===== src/rtl/decode.sv =====
// RV32I decode stage: latches one instruction from fetch, registers its decoded
// fields, and sequences the execute handshake before acknowledging fetch.
module decode #(
    parameter int unsigned DATA_WIDTH = 32
) (
    input  logic                  clk,
    input  logic                  rst,
    input  logic [DATA_WIDTH-1:0] inst,
    input  logic                  compute_req,
    output logic                  compute_valid,
    output logic                  exec_req,
    input  logic                  exec_valid,
    output logic [6:0]            dec_opcode,
    output logic [4:0]            dec_rd,
    output logic [4:0]            dec_rs1,
    output logic [4:0]            dec_rs2,
    output logic [2:0]            dec_funct3,
    output logic [DATA_WIDTH-1:0] dec_imm,
    output logic [3:0]            dec_alu_op,
    output logic                  dec_illegal
);

    localparam int unsigned STATE_W = 3;
    localparam int unsigned ALU_W   = 4;

    localparam logic [STATE_W-1:0] S_IDLE     = 3'd0;
    localparam logic [STATE_W-1:0] S_DECODE   = 3'd1;
    localparam logic [STATE_W-1:0] S_EXEC_REQ = 3'd2;
    localparam logic [STATE_W-1:0] S_EXEC_ACK = 3'd3;
    localparam logic [STATE_W-1:0] S_DONE     = 3'd4;

    localparam logic [6:0] OP_LUI    = 7'b0110111;
    localparam logic [6:0] OP_AUIPC  = 7'b0010111;
    localparam logic [6:0] OP_JAL    = 7'b1101111;
    localparam logic [6:0] OP_JALR   = 7'b1100111;
    localparam logic [6:0] OP_BRANCH = 7'b1100011;
    localparam logic [6:0] OP_LOAD   = 7'b0000011;
    localparam logic [6:0] OP_STORE  = 7'b0100011;
    localparam logic [6:0] OP_IMM    = 7'b0010011;
    localparam logic [6:0] OP_OP     = 7'b0110011;

    localparam logic [6:0] F7_BASE = 7'b0000000;
    localparam logic [6:0] F7_ALT  = 7'b0100000;

    localparam logic [ALU_W-1:0] ALU_ADD   = 4'd0;
    localparam logic [ALU_W-1:0] ALU_SUB   = 4'd1;
    localparam logic [ALU_W-1:0] ALU_SLL   = 4'd2;
    localparam logic [ALU_W-1:0] ALU_SLT   = 4'd3;
    localparam logic [ALU_W-1:0] ALU_SLTU  = 4'd4;
    localparam logic [ALU_W-1:0] ALU_XOR   = 4'd5;
    localparam logic [ALU_W-1:0] ALU_SRL   = 4'd6;
    localparam logic [ALU_W-1:0] ALU_SRA   = 4'd7;
    localparam logic [ALU_W-1:0] ALU_OR    = 4'd8;
    localparam logic [ALU_W-1:0] ALU_AND   = 4'd9;
    localparam logic [ALU_W-1:0] ALU_PASSB = 4'd10;

    logic [STATE_W-1:0]    state_q, state_d;
    logic [DATA_WIDTH-1:0] inst_q;
    logic                  compute_valid_d, exec_req_d;
    logic                  load_inst, load_dec;

    logic [6:0]            opcode, funct7;
    logic [2:0]            funct3;
    logic [DATA_WIDTH-1:0] imm_c;
    logic [ALU_W-1:0]      alu_op_c;
    logic                  illegal_c;

    // funct3 -> ALU op; alt selects SUB/SRA
    function automatic logic [ALU_W-1:0] alu_sel(input logic [2:0] f3, input logic alt);
        logic [ALU_W-1:0] op;
        case (f3)
            3'b000:  op = alt ? ALU_SUB : ALU_ADD;
            3'b001:  op = ALU_SLL;
            3'b010:  op = ALU_SLT;
            3'b011:  op = ALU_SLTU;
            3'b100:  op = ALU_XOR;
            3'b101:  op = alt ? ALU_SRA : ALU_SRL;
            3'b110:  op = ALU_OR;
            default: op = ALU_AND;
        endcase
        return op;
    endfunction

    assign opcode = inst_q[6:0];
    assign funct3 = inst_q[14:12];
    assign funct7 = inst_q[31:25];

    // Combinational decode of the latched word
    always_comb begin
        imm_c     = '0;
        alu_op_c  = ALU_ADD;
        illegal_c = 1'b0;
        case (opcode)
            OP_LUI: begin
                imm_c    = {inst_q[31:12], 12'b0};
                alu_op_c = ALU_PASSB;
            end
            OP_AUIPC: imm_c = {inst_q[31:12], 12'b0};
            OP_JAL:   imm_c = {{11{inst_q[31]}}, inst_q[31], inst_q[19:12], inst_q[20],
                               inst_q[30:21], 1'b0};
            OP_JALR: begin
                imm_c     = {{20{inst_q[31]}}, inst_q[31:20]};
                illegal_c = (funct3 != 3'b000);
            end
            OP_BRANCH: begin
                imm_c     = {{19{inst_q[31]}}, inst_q[31], inst_q[7], inst_q[30:25],
                             inst_q[11:8], 1'b0};
                alu_op_c  = ALU_SUB;
                illegal_c = (funct3 == 3'b010) || (funct3 == 3'b011);
            end
            OP_LOAD: begin
                imm_c     = {{20{inst_q[31]}}, inst_q[31:20]};
                illegal_c = (funct3 == 3'b011) || (funct3 == 3'b110) || (funct3 == 3'b111);
            end
            OP_STORE: begin
                imm_c     = {{20{inst_q[31]}}, inst_q[31:25], inst_q[11:7]};
                illegal_c = (funct3 >= 3'b011);
            end
            OP_IMM: begin
                imm_c    = {{20{inst_q[31]}}, inst_q[31:20]};
                alu_op_c = alu_sel(funct3, (funct3 == 3'b101) && (funct7 == F7_ALT));
                if (funct3 == 3'b001)
                    illegal_c = (funct7 != F7_BASE);
                else if (funct3 == 3'b101)
                    illegal_c = (funct7 != F7_BASE) && (funct7 != F7_ALT);
            end
            OP_OP: begin
                alu_op_c  = alu_sel(funct3, funct7 == F7_ALT);
                illegal_c = ((funct7 != F7_BASE) && (funct7 != F7_ALT)) ||
                            ((funct7 == F7_ALT) && (funct3 != 3'b000) && (funct3 != 3'b101));
            end
            default: illegal_c = 1'b1;
        endcase
        if (inst_q[1:0] != 2'b11)
            illegal_c = 1'b1;
    end

    // FSM state register
    always_ff @(posedge clk or negedge rst) begin
        if (!rst) state_q <= S_IDLE;
        else      state_q <= state_d;
    end

    // Next state and next registered handshake outputs
    always_comb begin
        state_d         = state_q;
        compute_valid_d = compute_valid;
        exec_req_d      = exec_req;
        load_inst       = 1'b0;
        load_dec        = 1'b0;
        case (state_q)
            S_IDLE: begin
                compute_valid_d = 1'b0;
                exec_req_d      = 1'b0;
                if (compute_req) begin
                    load_inst = 1'b1;
                    state_d   = S_DECODE;
                end
            end
            S_DECODE: begin
                load_dec = 1'b1;
                if (illegal_c) begin
                    compute_valid_d = 1'b1;
                    state_d         = S_DONE;
                end else begin
                    exec_req_d = 1'b1;
                    state_d    = S_EXEC_REQ;
                end
            end
            S_EXEC_REQ: begin
                exec_req_d = 1'b1;
                if (exec_valid) begin
                    exec_req_d = 1'b0;
                    state_d    = S_EXEC_ACK;
                end
            end
            S_EXEC_ACK: begin
                if (!exec_valid) begin
                    compute_valid_d = 1'b1;
                    state_d         = S_DONE;
                end
            end
            S_DONE: begin
                compute_valid_d = 1'b1;
                if (!compute_req) begin
                    compute_valid_d = 1'b0;
                    state_d         = S_IDLE;
                end
            end
            default: begin
                compute_valid_d = 1'b0;
                exec_req_d      = 1'b0;
                state_d         = S_IDLE;
            end
        endcase
    end

    // Registered outputs and instruction latch; dec_* persist until the next decode
    always_ff @(posedge clk or negedge rst) begin
        if (!rst) begin
            inst_q        <= '0;
            compute_valid <= 1'b0;
            exec_req      <= 1'b0;
            dec_opcode    <= '0;
            dec_rd        <= '0;
            dec_rs1       <= '0;
            dec_rs2       <= '0;
            dec_funct3    <= '0;
            dec_imm       <= '0;
            dec_alu_op    <= '0;
            dec_illegal   <= 1'b0;
        end else begin
            compute_valid <= compute_valid_d;
            exec_req      <= exec_req_d;
            if (load_inst)
                inst_q <= inst;
            if (load_dec) begin
                dec_opcode  <= opcode;
                dec_rd      <= inst_q[11:7];
                dec_rs1     <= inst_q[19:15];
                dec_rs2     <= inst_q[24:20];
                dec_funct3  <= funct3;
                dec_imm     <= imm_c;
                dec_alu_op  <= alu_op_c;
                dec_illegal <= illegal_c;
            end
        end
    end

endmodule


===== config.mk =====
export PLATFORM = ihp-sg13g2
export DESIGN_NAME = decode
export DESIGN_NICKNAME = d
export VERILOG_FILES = /design/src/rtl/decode.sv
export SDC_FILE = /design/constraint.sdc
export NUM_CORES = 1
export LEC_CHECK = 0
export BUFFER_PORTS_ARGS = -buffer_cell sg13g2_buf_2
export CORE_MARGIN = 22
export CORE_UTILIZATION = 45
export DETAILED_ROUTE_END_ITERATION = 8
export PLACE_DENSITY_LB_ADDON = 0.05
export RECOVER_POWER = 25
export SYNTH_ARGS = -nofsm -noshare
export SYNTH_HDL_FRONTEND = slang
export SYNTH_SLANG_ARGS = --single-unit
export TNS_END_PERCENT = 5

===== constraint.sdc =====
create_clock -name clk -period 1.7 [get_ports clk]
set_clock_uncertainty 0.1 [all_clocks]
set_input_delay 0.17 -clock clk [delete_from_list [all_inputs] [get_ports clk]]
set_output_delay 0.17 -clock clk [all_outputs]
set_load 0.05 [all_outputs]

### Yosys cells after proc, flatten, opt, wreduce, memory -nomap -nowiden

Cells that the tools add are included.

* equal/unequal tests: 30
* reduce and logical (&&, ||, !) cells: 19
* $lt $le $gt $ge: 1
* bitwise gates (word level): 2
* multiplexer cells: 27

Operators with widths (number)
* 32-bit case mux with 5 select lines: 1
* 4-bit case mux with 7 select lines: 2
* 7-bit by 6-bit equality test with 1-bit output, second input constant: 4
* 7-bit equality test, second input constant: 3
* 4-bit case mux with 4 select lines: 1
* 3-bit equality test, second input constant: 5
* 3-bit two-way mux: 5
* 3-bit case mux with 5 select lines: 1
* 7-bit by 5-bit equality test with 1-bit output, second input constant: 2
* 1-bit two-way mux: 14
* 2-bit != test, second input constant: 7
* 3-bit by 2-bit equality test with 1-bit output, second input constant: 4
* 7-bit by 2-bit equality test with 1-bit output, second input constant: 1
* 7-bit by 6-bit != test with 1-bit output, second input constant: 1
* 1-bit case mux with 7 select lines: 1
* 7-bit nonzero test: 1
* 3-bit by 1-bit equality test with 1-bit output, second input constant: 2
* 3-bit logical NOT: 2
* 3-bit OR reduction: 2
* 1-bit logical AND: 4
* 1-bit logical OR: 4
* 1-bit case mux with 4 select lines: 1
* 4-bit AND reduction: 1
* 2-bit OR reduction: 2
* 7 further kinds: 8

* input port bits: 36
* output and inout bits: 64
* flip-flop bits (word level): 99
* word-level logic and storage cells: 91

### Depth between registers and ports, before layout

Gate-level depths: netlist (run 1).

* depth after elaboration: 8
* mapped depth: 7
* depth with buffers taken out: 5

### Least setup slack after synthesis (run 1)

OpenSTA, ideal clock, no wires.

* path kind: flip-flop to flip-flop
* from: register inst_q[4]
* to: register state_q[1]
* setup slack: 407 ps
* required time: 1483 ps
* arrival time: 1076 ps
* path buffers: 1
* library setup time: 117 ps
* clock period less this slack: 1293 ps
* stages on the path, launching flop included: 7
* cell sequence: dfrbpq_1 buf_16 nand3b_1 or2_1 a221oi_1 and4_1 a21o_1

* word-level cells in the longest chain between the ends: 6
* elaborated cells on any way between the ends: 14
* those cells by class: eq/ne (9); mux (4); reduce/logical (1)

Ends and longest elaborated chain
* start: declaration: line 58 `logic [DATA_WIDTH-1:0] inst_q;`
* start signal: assignment: line 216 `inst_q <= inst;`
* 7-bit equality test, or another cell as far along: line 93 `case (opcode)`
* 3-bit OR reduction (no line)
* 1-bit case mux with 7 select lines *: line 93
* 1-bit two-way mux *: line 134 `if (inst_q[1:0] != 2'b11)`
* 3-bit two-way mux *: line 162 `if (illegal_c) begin`
* 3-bit case mux with 5 select lines *: line 151 `case (state_q)`
* end signal: assignment: line 141 `else state_q <= state_d;`
* end: declaration: line 57 `logic [STATE_W-1:0] state_q, state_d;`

Mark *: on every way between the ends. The rest lies on a longest branch, timed or not.
A chain may end at the register's enable or synchronous reset.

### Final worst setup path (run 1)

* from: register inst_q[1]
* to: register dec_imm[28]

* word-level cells in the longest chain between the ends: 3
* elaborated cells on any way between the ends: 11
* those cells by class: eq/ne (8); mux (1); reduce/logical (2)

Ends and longest elaborated chain
* 7-bit by 5-bit equality test with 1-bit output, or another cell as far along: line 93
* 3-bit OR reduction (no line) / 2-bit OR reduction (equally long branches)
* 32-bit case mux with 5 select lines *: line 93
* end signal: assignment: line 223 `dec_imm <= imm_c;`
* end: declaration: line 18 `output logic [DATA_WIDTH-1:0] dec_imm,`

Marked as above.

==> results of run 1 <==
-- synthesized netlist by cell type (all sizes together), types with 5 or more instances --
| cell type | n |
|---|---|
| a21oi | 15 |
| a221oi | 11 |
| a22oi | 16 |
| buf | 25 |
| dfrbpq | 99 |
| inv | 25 |
| mux2 | 46 |
| nand2 | 39 |
| nand3 | 26 |
| nand3b | 7 |
| nor2 | 19 |
| nor3 | 6 |
| nor4 | 5 |
| o21ai | 28 |
-- sequential cells by signal, indices dropped and copies added (netlist names) --
signal,count
dec_imm,32
inst_q,32
dec_opcode,7
dec_rd,5
dec_rs1,5
dec_rs2,5
dec_alu_op,4
dec_funct3,3
state_q,3
compute_valid,1
dec_illegal,1
exec_req,1
-- metal layers --
layer	global-route usage (%)	vias to the layer above	share of wire [%]	wire length (um)
Metal2	19.2	1603	54	9400
Metal3	11.8	39	44	7590
Metal5	0	-	0	0
Metal1	-	1862	-	-
Metal4	0.248	0	1.6	273
-- cell type report --
class,instances,area share (%)
Clock buffer,17,3.89
Timing Repair Buffer,194,18.6
Inverter,25,1.35
Multi-Input combinational cell,246,27.4
Sequential cell,99,48.1
Clock inverter,13,0.702
-- power by group --
group          total [mW]  switching [mW]  internal [mW]
combinational        3.21            2.00           1.21
sequential           5.00           0.495           4.50
clock                1.32           0.590          0.733
total                9.54            3.09           6.45
-- path summary, 6_finish.rpt --
kind                                    end  cells past startpoint         from
max in group asynchronous        dec_rs1[1]                      4          rst
worst min-delay path             state_q[0]                      4  compute_req
worst min register to register   dec_imm[3]                      2   dec_imm[3]
worst max register to register  dec_imm[28]                      5    inst_q[1]
min in group asynchronous       dec_imm[31]                      2          rst
worst max-delay path            dec_imm[28]                      5    inst_q[1]
-- critical path, stage by stage (launching register included) --
cell	delay [ps]
dfrbpq_1	260
nand3b_1	300
nor2_1	340
buf_1	240
nand3_1	110
nand3_1	60
-- cells by family (layout without fill, tap and decap cells) --
logic type	after synthesis	in the layout	share of synthesized area, %
AOI/OAI and AO/OA	74	74	9.77
buffers and inverters	50	249	4.68
DFF	99	99	60.8
muxes	46	46	10.5
and+or+nand+nor	126	126	14.3
-- per-stage QoR --
| stage | instances | setup WS [ps] | total power, mW |
|---|---|---|---|
| 6_report | 594 | 168 | 9.54 |
| 3_5_place_dp | 530 | 165 | 8.28 |
| 3_3_place_gp | 529 | 179 | 8.24 |
| 4_1_cts | 594 | 155 | 9.67 |
| 5_1_grt | 594 | 35.4 | 10.0 |
| 2_1_floorplan | 395 | 407 | 7.22 |
==> impl_metrics.toml, run 1 <==
[status]
outcome = "finished, violations left"
violations = "max-fanout violations"

[clocking]
cts_tree = "built"
cts-resized-gates = 0
hold_buffers = 34
cts_setup_buffers = 0
cts-htree-levels = 4
numCtsBuffers = 17
cts_root_buf = "buf_4"
clkSinkCount = 99
clock_path_buffers = 2
path_clk_slew_ps = 40
insertion_delay_ps = 330

[worst_setup_path]
required_ps = 1810
criticalPathCategory = "reg -> reg"
r2r_slack_ps = 170
cp_max_fo = 8
start_kind = "register"
endpoint_kind = "register"
cp_data_arrival_time_ps = 1640

[floorplan]
initial_utilization_pct = 45.4
ios = 100
die_h_um = 177
die_area_um2 = 31400
die_x_um = 177
rows = 35
coreArea_um2 = 17600
nWellTaps = 0

[global_routing]
overflow = 0
grt_antenna_before_repair = 0
first_global_vias = 3801
grt_pass1_wl_um = 26600
grt_usage_pct = 7.57
grt_max_degree = 17

[routing]
drtIter0Drc = 176
drcViolationCount = 0
dr.pass1.iters = 4
ant_nets = 0
wire_per_inst_um = 29.1
wirelength_um = 17300
vias = 3504
vias_per_cell = 5.90

[synth]
yosysWarnings = 1
syn_nets = 431
ys_seq_area_share_pct = 60.8
synth_area_um2 = 7980
synthCells = 395
avgSynthCellArea_um2 = 20.2
synthTopCellsByArea = "dfrbpq_1 61%, mux2_1 10%, nand2_1 3.5%, o21ai_1 3.2%, nand3_1 3.0%"
synth_cell_types = 29
yosys.area.top_type = "dfrbpq_1"
synth_ff_type = "dfrbpq_1"
synth.top_cell.area_share_pct = 60.8
synth_seq_cells = 99

[timing]
slew_headroom_pct = 82.0
drv_slew = 0
worst_slew_pin_slew_ps = 450
drv_fanout = 1
tns_ps = 0
fmax_mhz = 653
whs_ps = 21.0
hold_viol_final = 0
rsz0062_at_grt = "no"
fin_crit_sh_pct = 90.1
setup_viol = 0
post-route-min-period_ps = 1530

[final_layout]
finalNetCount = 619
mostFrequentLayoutCell = "dfrbpq_1"
final_area_um2 = 10100
final-seq-area_um2 = 4850
multi_input_area_um2 = 2760
syn2layout_area_growth_pct = 26.3
final_util_pct = 57.3
drive_gt1_share_pct = 17.7
layout_common_cells = "99 x dfrbpq_1, 81 x buf_2, 77 x buf_1, 46 x mux2_1, 39 x nand2_1"
n_antenna_cell = 0
fillers = 956

[power]
p_per_area_nw_per_um2 = 945
ir_drop_uv = 11600
p_leak_nw = 531

[flow_run]
max-cap-violations = 0

[place]
port_buffers = 99
dpl_cell_area_um2 = 9110
routabilityCongestion = 0.509
dpl.hpwl_um = 13400

[worst_hold_path]
hold_path.class = "in -> reg"
Note: power is estimated with default switching activity, not from simulation.
==> inputs of run 2 (changes only) <==
--- a/config.mk
+++ b/config.mk
@@ -9,3 +9,3 @@
 export CORE_MARGIN = 22
-export CORE_UTILIZATION = 45
+export CORE_UTILIZATION = 54
 export DETAILED_ROUTE_END_ITERATION = 8
--- a/constraint.sdc
+++ b/constraint.sdc
@@ -4,2 +4,2 @@
 set_output_delay 0.17 -clock clk [all_outputs]
-set_load 0.05 [all_outputs]
+set_load 0.1 [all_outputs]
==> run 2 against run 1 <==
Compared with the run above:
- the flow still finishes with violations (max-fanout violations)
- core utilization grew 14 points
- combinational power grew 32%
- cell area grew 0.13%
- first-iteration DRC count shrank 2.3%
- largest cell class unchanged
- critical endpoint is now dec_imm[27]
- largest power group unchanged
- die area shrank 13%
- sequential power is essentially flat
- count of clock-buffer cells in the layout is the same
==> impl_metrics.toml, run 2 (synthesized netlist as in run 1, its figures left out) <==
[timing]
fin_crit_sh_pct = 87.0
hold_viol_final = 0
worst_slew_pin_slew_ps = 394
setup_viol = 0
fmax_mhz = 676
drv_slew = 0
drv_fanout = 1
tns_ps = 0
rsz0062_at_grt = "no"
post-route-min-period_ps = 1480
slew_headroom_pct = 84.3

[clocking]
cts-htree-levels = 4
clock_path_buffers = 2
clkSinkCount = 99
insertion_delay_ps = 340
path_clk_slew_ps = 40
cts_root_buf = "buf_4"
cts_tree = "built"
numCtsBuffers = 17
cts-resized-gates = 0

[power]
ir_drop_uv = 17900
p_per_area_nw_per_um2 = 1050
p_leak_nw = 332

[place]
dpl_cell_area_um2 = 9090
port_buffers = 99
dpl.hpwl_um = 12800
routabilityCongestion = 0.507

[routing]
vias_per_cell = 6.17
drtIter0Drc = 172
ant_nets = 0
wire_per_inst_um = 28.9
dr.pass1.iters = 4
drcViolationCount = 0
wirelength_um = 17000
vias = 3643

[floorplan]
die_x_um = 166
initial_utilization_pct = 56.1
ios = 100
nWellTaps = 0
rows = 31
coreArea_um2 = 14200
die_h_um = 166
die_area_um2 = 27400

[global_routing]
grt_antenna_before_repair = 0
grt_max_degree = 17
first_global_vias = 3674
grt_usage_pct = 8.51
grt_pass1_wl_um = 25500
overflow = 0

[final_layout]
largestRegisters = "dec_imm (32), inst_q (32), dec_opcode (7)"
syn2layout_area_growth_pct = 26.5
finalNetCount = 615
final_util_pct = 71.0
mostFrequentLayoutCell = "buf_2"
final_area_um2 = 10100
fillers = 641
multi_input_area_um2 = 2760
layout_common_cells = "103 x buf_2, 99 x dfrbpq_1, 52 x buf_1, 46 x mux2_1, 39 x nand2_1"
n_antenna_cell = 0
final-seq-area_um2 = 4850
drive_gt1_share_pct = 21.4

[worst_setup_path]
criticalPathCategory = "reg -> reg"
cp_data_arrival_time_ps = 1600
cp_max_fo = 7
endpoint_kind = "register"
start_kind = "register"
required_ps = 1820

[flow_run]
max-cap-violations = 0

[status]
outcome = "finished, violations left"
violations = "max-fanout violations"

[worst_hold_path]
hold_path.class = "in -> reg"
[run 2: changes by cell type in the layout (fill, tap and decap cells not counted), sizes merged]
cell,delta
buf,-4
[run 2: final timing paths]
check / from / to / slack, ps / depth (start not counted)
max: inst_q[1] / dec_imm[27] / 220 / 5
min: compute_req / state_q[0] / 10 / 4
max reg2reg: inst_q[1] / dec_imm[27] / 220 / 5
min reg2reg: dec_funct3[0] / dec_funct3[0] / 180 / 2
max in group asynchronous: rst / dec_imm[19] / 440 / 5
min in group asynchronous: rst / state_q[0] / 380 / 2
[run 2: final cells by class]
cell class                 instances  share of cell area (%)
inverter                          25                    1.35
sequential                        99                    48.0
clock inverter                    13                   0.701
timing repair buffer             190                    18.7
multi-input combinational        246                    27.3
clock buffer                      17                    3.88
[run 2: through the flow]
step                total power [mW]  std cells  setup WS, ps  hold WS [ps]
floorplan                       8.21        395           407           166
global placement                9.17        526           277           173
detailed placement              9.23        526           257           179
CTS                             10.6        590           225          3.18
global route                    11.0        590          90.2          2.51
finish                          10.6        590           221          11.5
[run 2: critical path, cell delays in order, from the launching register on]
cell and delay [ps]:
dfrbpq_1 260, nand3b_1 290, nor2_1 310, buf_1 190
nand3_1 130, nand3_1 80
[run 2: report_power, final]
part	total, mW	internal, mW	switching, mW
clock network	1.34	0.734	0.603
logic	4.24	1.24	3.00
registers	5.00	4.50	0.494
[run 2: metal layers]
metal	GRT usage, %	wire, um	share of wire (%)	up-vias
Metal1	-	-	-	1857
Metal2	22.3	9270	54	1706
Metal3	12.8	7400	43	80
Metal4	0	368	2.2	0
Metal5	0	0	0	-
[run 2: what timing repair did]
item,CTS,global route
hold buffers,34,0
hold endpoints to repair,37,0
setup buffers,0,0
==> inputs of run 3 (changes only) <==
- CORE_UTILIZATION: 54 -> 49
- clock period: 1.7 -> 1.3 ns (I/O delays scaled with it)
==> run 3 against run 2 <==
Compared with the run above:
- the run still ends with max-fanout violations unresolved
- sequential cell count is the same
- global-route usage shrank 0.37 points
- largest cell class unchanged
- critical path depth grew 1
==> impl_metrics.toml, run 3 (synthesized netlist as in run 1, its figures left out) <==
[status]
outcome = "finished, violations left"
violations = "max-fanout violations"

[clocking]
cts_root_buf = "buf_4"
insertion_delay_ps = 340
clock_path_buffers = 2
clkSinkCount = 99
numCtsBuffers = 17
cts-htree-levels = 4
cts_tree = "built"
path_clk_slew_ps = 40
cts_setup_buffers = 0

[final_layout]
final_area_um2 = 10500
syn2layout_area_growth_pct = 31.3
layout_common_cells = "121 x buf_2, 97 x dfrbpq_1, 56 x buf_1, 46 x mux2_1"
n_antenna_cell = 0
fillers = 763
largestRegisters = "dec_imm (32), inst_q (32), dec_opcode (7)"
finalNetCount = 646
mostFrequentLayoutCell = "buf_2"
drive_gt1_share_pct = 26.1

[place]
dpl.hpwl_um = 13100
dpl_cell_area_um2 = 9390
routabilityCongestion = 0.505
dp_slack_ps = -1.95
port_buffers = 99

[timing]
worst_slew_pin_slew_ps = 273
hold_viol_final = 0
whs_ps = 187
tns_ps = 0
rsz0062_at_grt = "yes"
drv_fanout = 1
drv_slew = 0
fmax_mhz = 800
fin_crit_sh_pct = 96.1
setup_viol = 0
post-route-min-period_ps = 1250
slew_headroom_pct = 89.1
worst_slack_ps = 50.5

[worst_setup_path]
cp_max_fo = 4
start_kind = "register"
required_ps = 1420
cp_data_arrival_time_ps = 1370
criticalPathCategory = "reg -> reg"
path_cells = "nor2_1, buf_1, nor4_1, o21ai_1, and4_1, a21o_1"
path_delay_family = "simple AND/OR/NAND/NOR gates"
critPathBufInv = 1
slowest_stage = "and4_1"
endpoint_kind = "register"
cpPeakStageDelay_ps = 220

[routing]
dr.pass1.iters = 4
drtIter0Drc = 144
vias_per_cell = 5.97
wire_per_inst_um = 27.7
dr_wl_metal3_um = 7580
vias = 3706
drcViolationCount = 0
wirelength_um = 17200
dr_wl_metal4_um = 321
ant_nets = 0
wirelength_metal2_um = 9270

[floorplan]
ios = 100
nWellTaps = 0
die_x_um = 172
die_h_um = 172
die_area_um2 = 29500
coreArea_um2 = 15900
rows = 33
initial_utilization_pct = 50.3

[power]
p_leak_nw = 413
p_per_area_nw_per_um2 = 1350
ir_drop_uv = 10400

[global_routing]
grt_use_metal3_pct = 12.9
grt_max_degree = 17
grt_pass1_wl_um = 26700
grt_antenna_before_repair = 0
grt.metal4_usage_pct = 0
overflow = 0
busiest_layer = "Metal2"
use_metal2_pct = 20.5
first_global_vias = 3950
grt_usage_pct = 8.14

[worst_hold_path]
hold_path.class = "reg -> reg"

[flow_run]
max-cap-violations = 0
-- run 3: timing repair --
action,in CTS,in global routing
endpoints found under the setup margin,6,50
pin swaps,0,4
hold buffers,36,0
gates resized for setup,1,17
gates cloned,0,0
hold endpoints to repair,40,0
-- run 3: path summary, 6_finish.rpt --
check,slack (ps),start,cells past startpoint,endpoint
max in group asynchronous,190,rst,4,dec_alu_op[0]
min in group asynchronous,380,rst,2,state_q[0]
worst max-delay path,50,inst_q[12],6,state_q[1]
worst min register to register,190,dec_imm[2],2,dec_imm[2]
worst max register to register,50,inst_q[12],6,state_q[1]
worst min-delay path,190,dec_imm[2],2,dec_imm[2]
-- run 3: layout make-up --
class	count	area, um2	area share (%)
inverters	25	136	1.30
clock buffers	17	392	3.74
multi-input cells	246	2810	26.8
clock inverters	13	70.8	0.675
repair buffers	221	2230	21.2
flip-flops and latches	99	4850	46.3
-- run 3: layer usage --
| metal | part of all wire (%) | vias up |
|---|---|---|
| Metal1 | - | 1913 |
| Metal2 | 54 | 1735 |
| Metal3 | 44 | 56 |
| Metal4 | 1.9 | 2 |
| Metal5 | 0.023 | - |
-- run 3: power breakdown --
group | switching [mW] | internal (mW) | total (mW)
clock network | 0.785 | 0.960 | 1.75
logic | 4.06 | 1.87 | 5.93
registers | 0.560 | 5.90 | 6.45
total | 5.41 | 8.72 | 14.1
-- run 3: metrics by stage --
step           utilization (%)  std cells  total power [mW]
2_1_floorplan                -        395              10.7
3_3_place_gp              59.2        555              12.2
3_5_place_dp              59.2        555              12.3
4_1_cts                   65.8        621              14.1
5_1_grt                   66.1        621              14.8
6_report                  66.1        621              14.1
-- run 3: tightest hold or removal path, cell delays in order, from the launching register on --
cell,delay (ps)
dfrbpq_1,180
nand2_1,30
o21ai_1,40
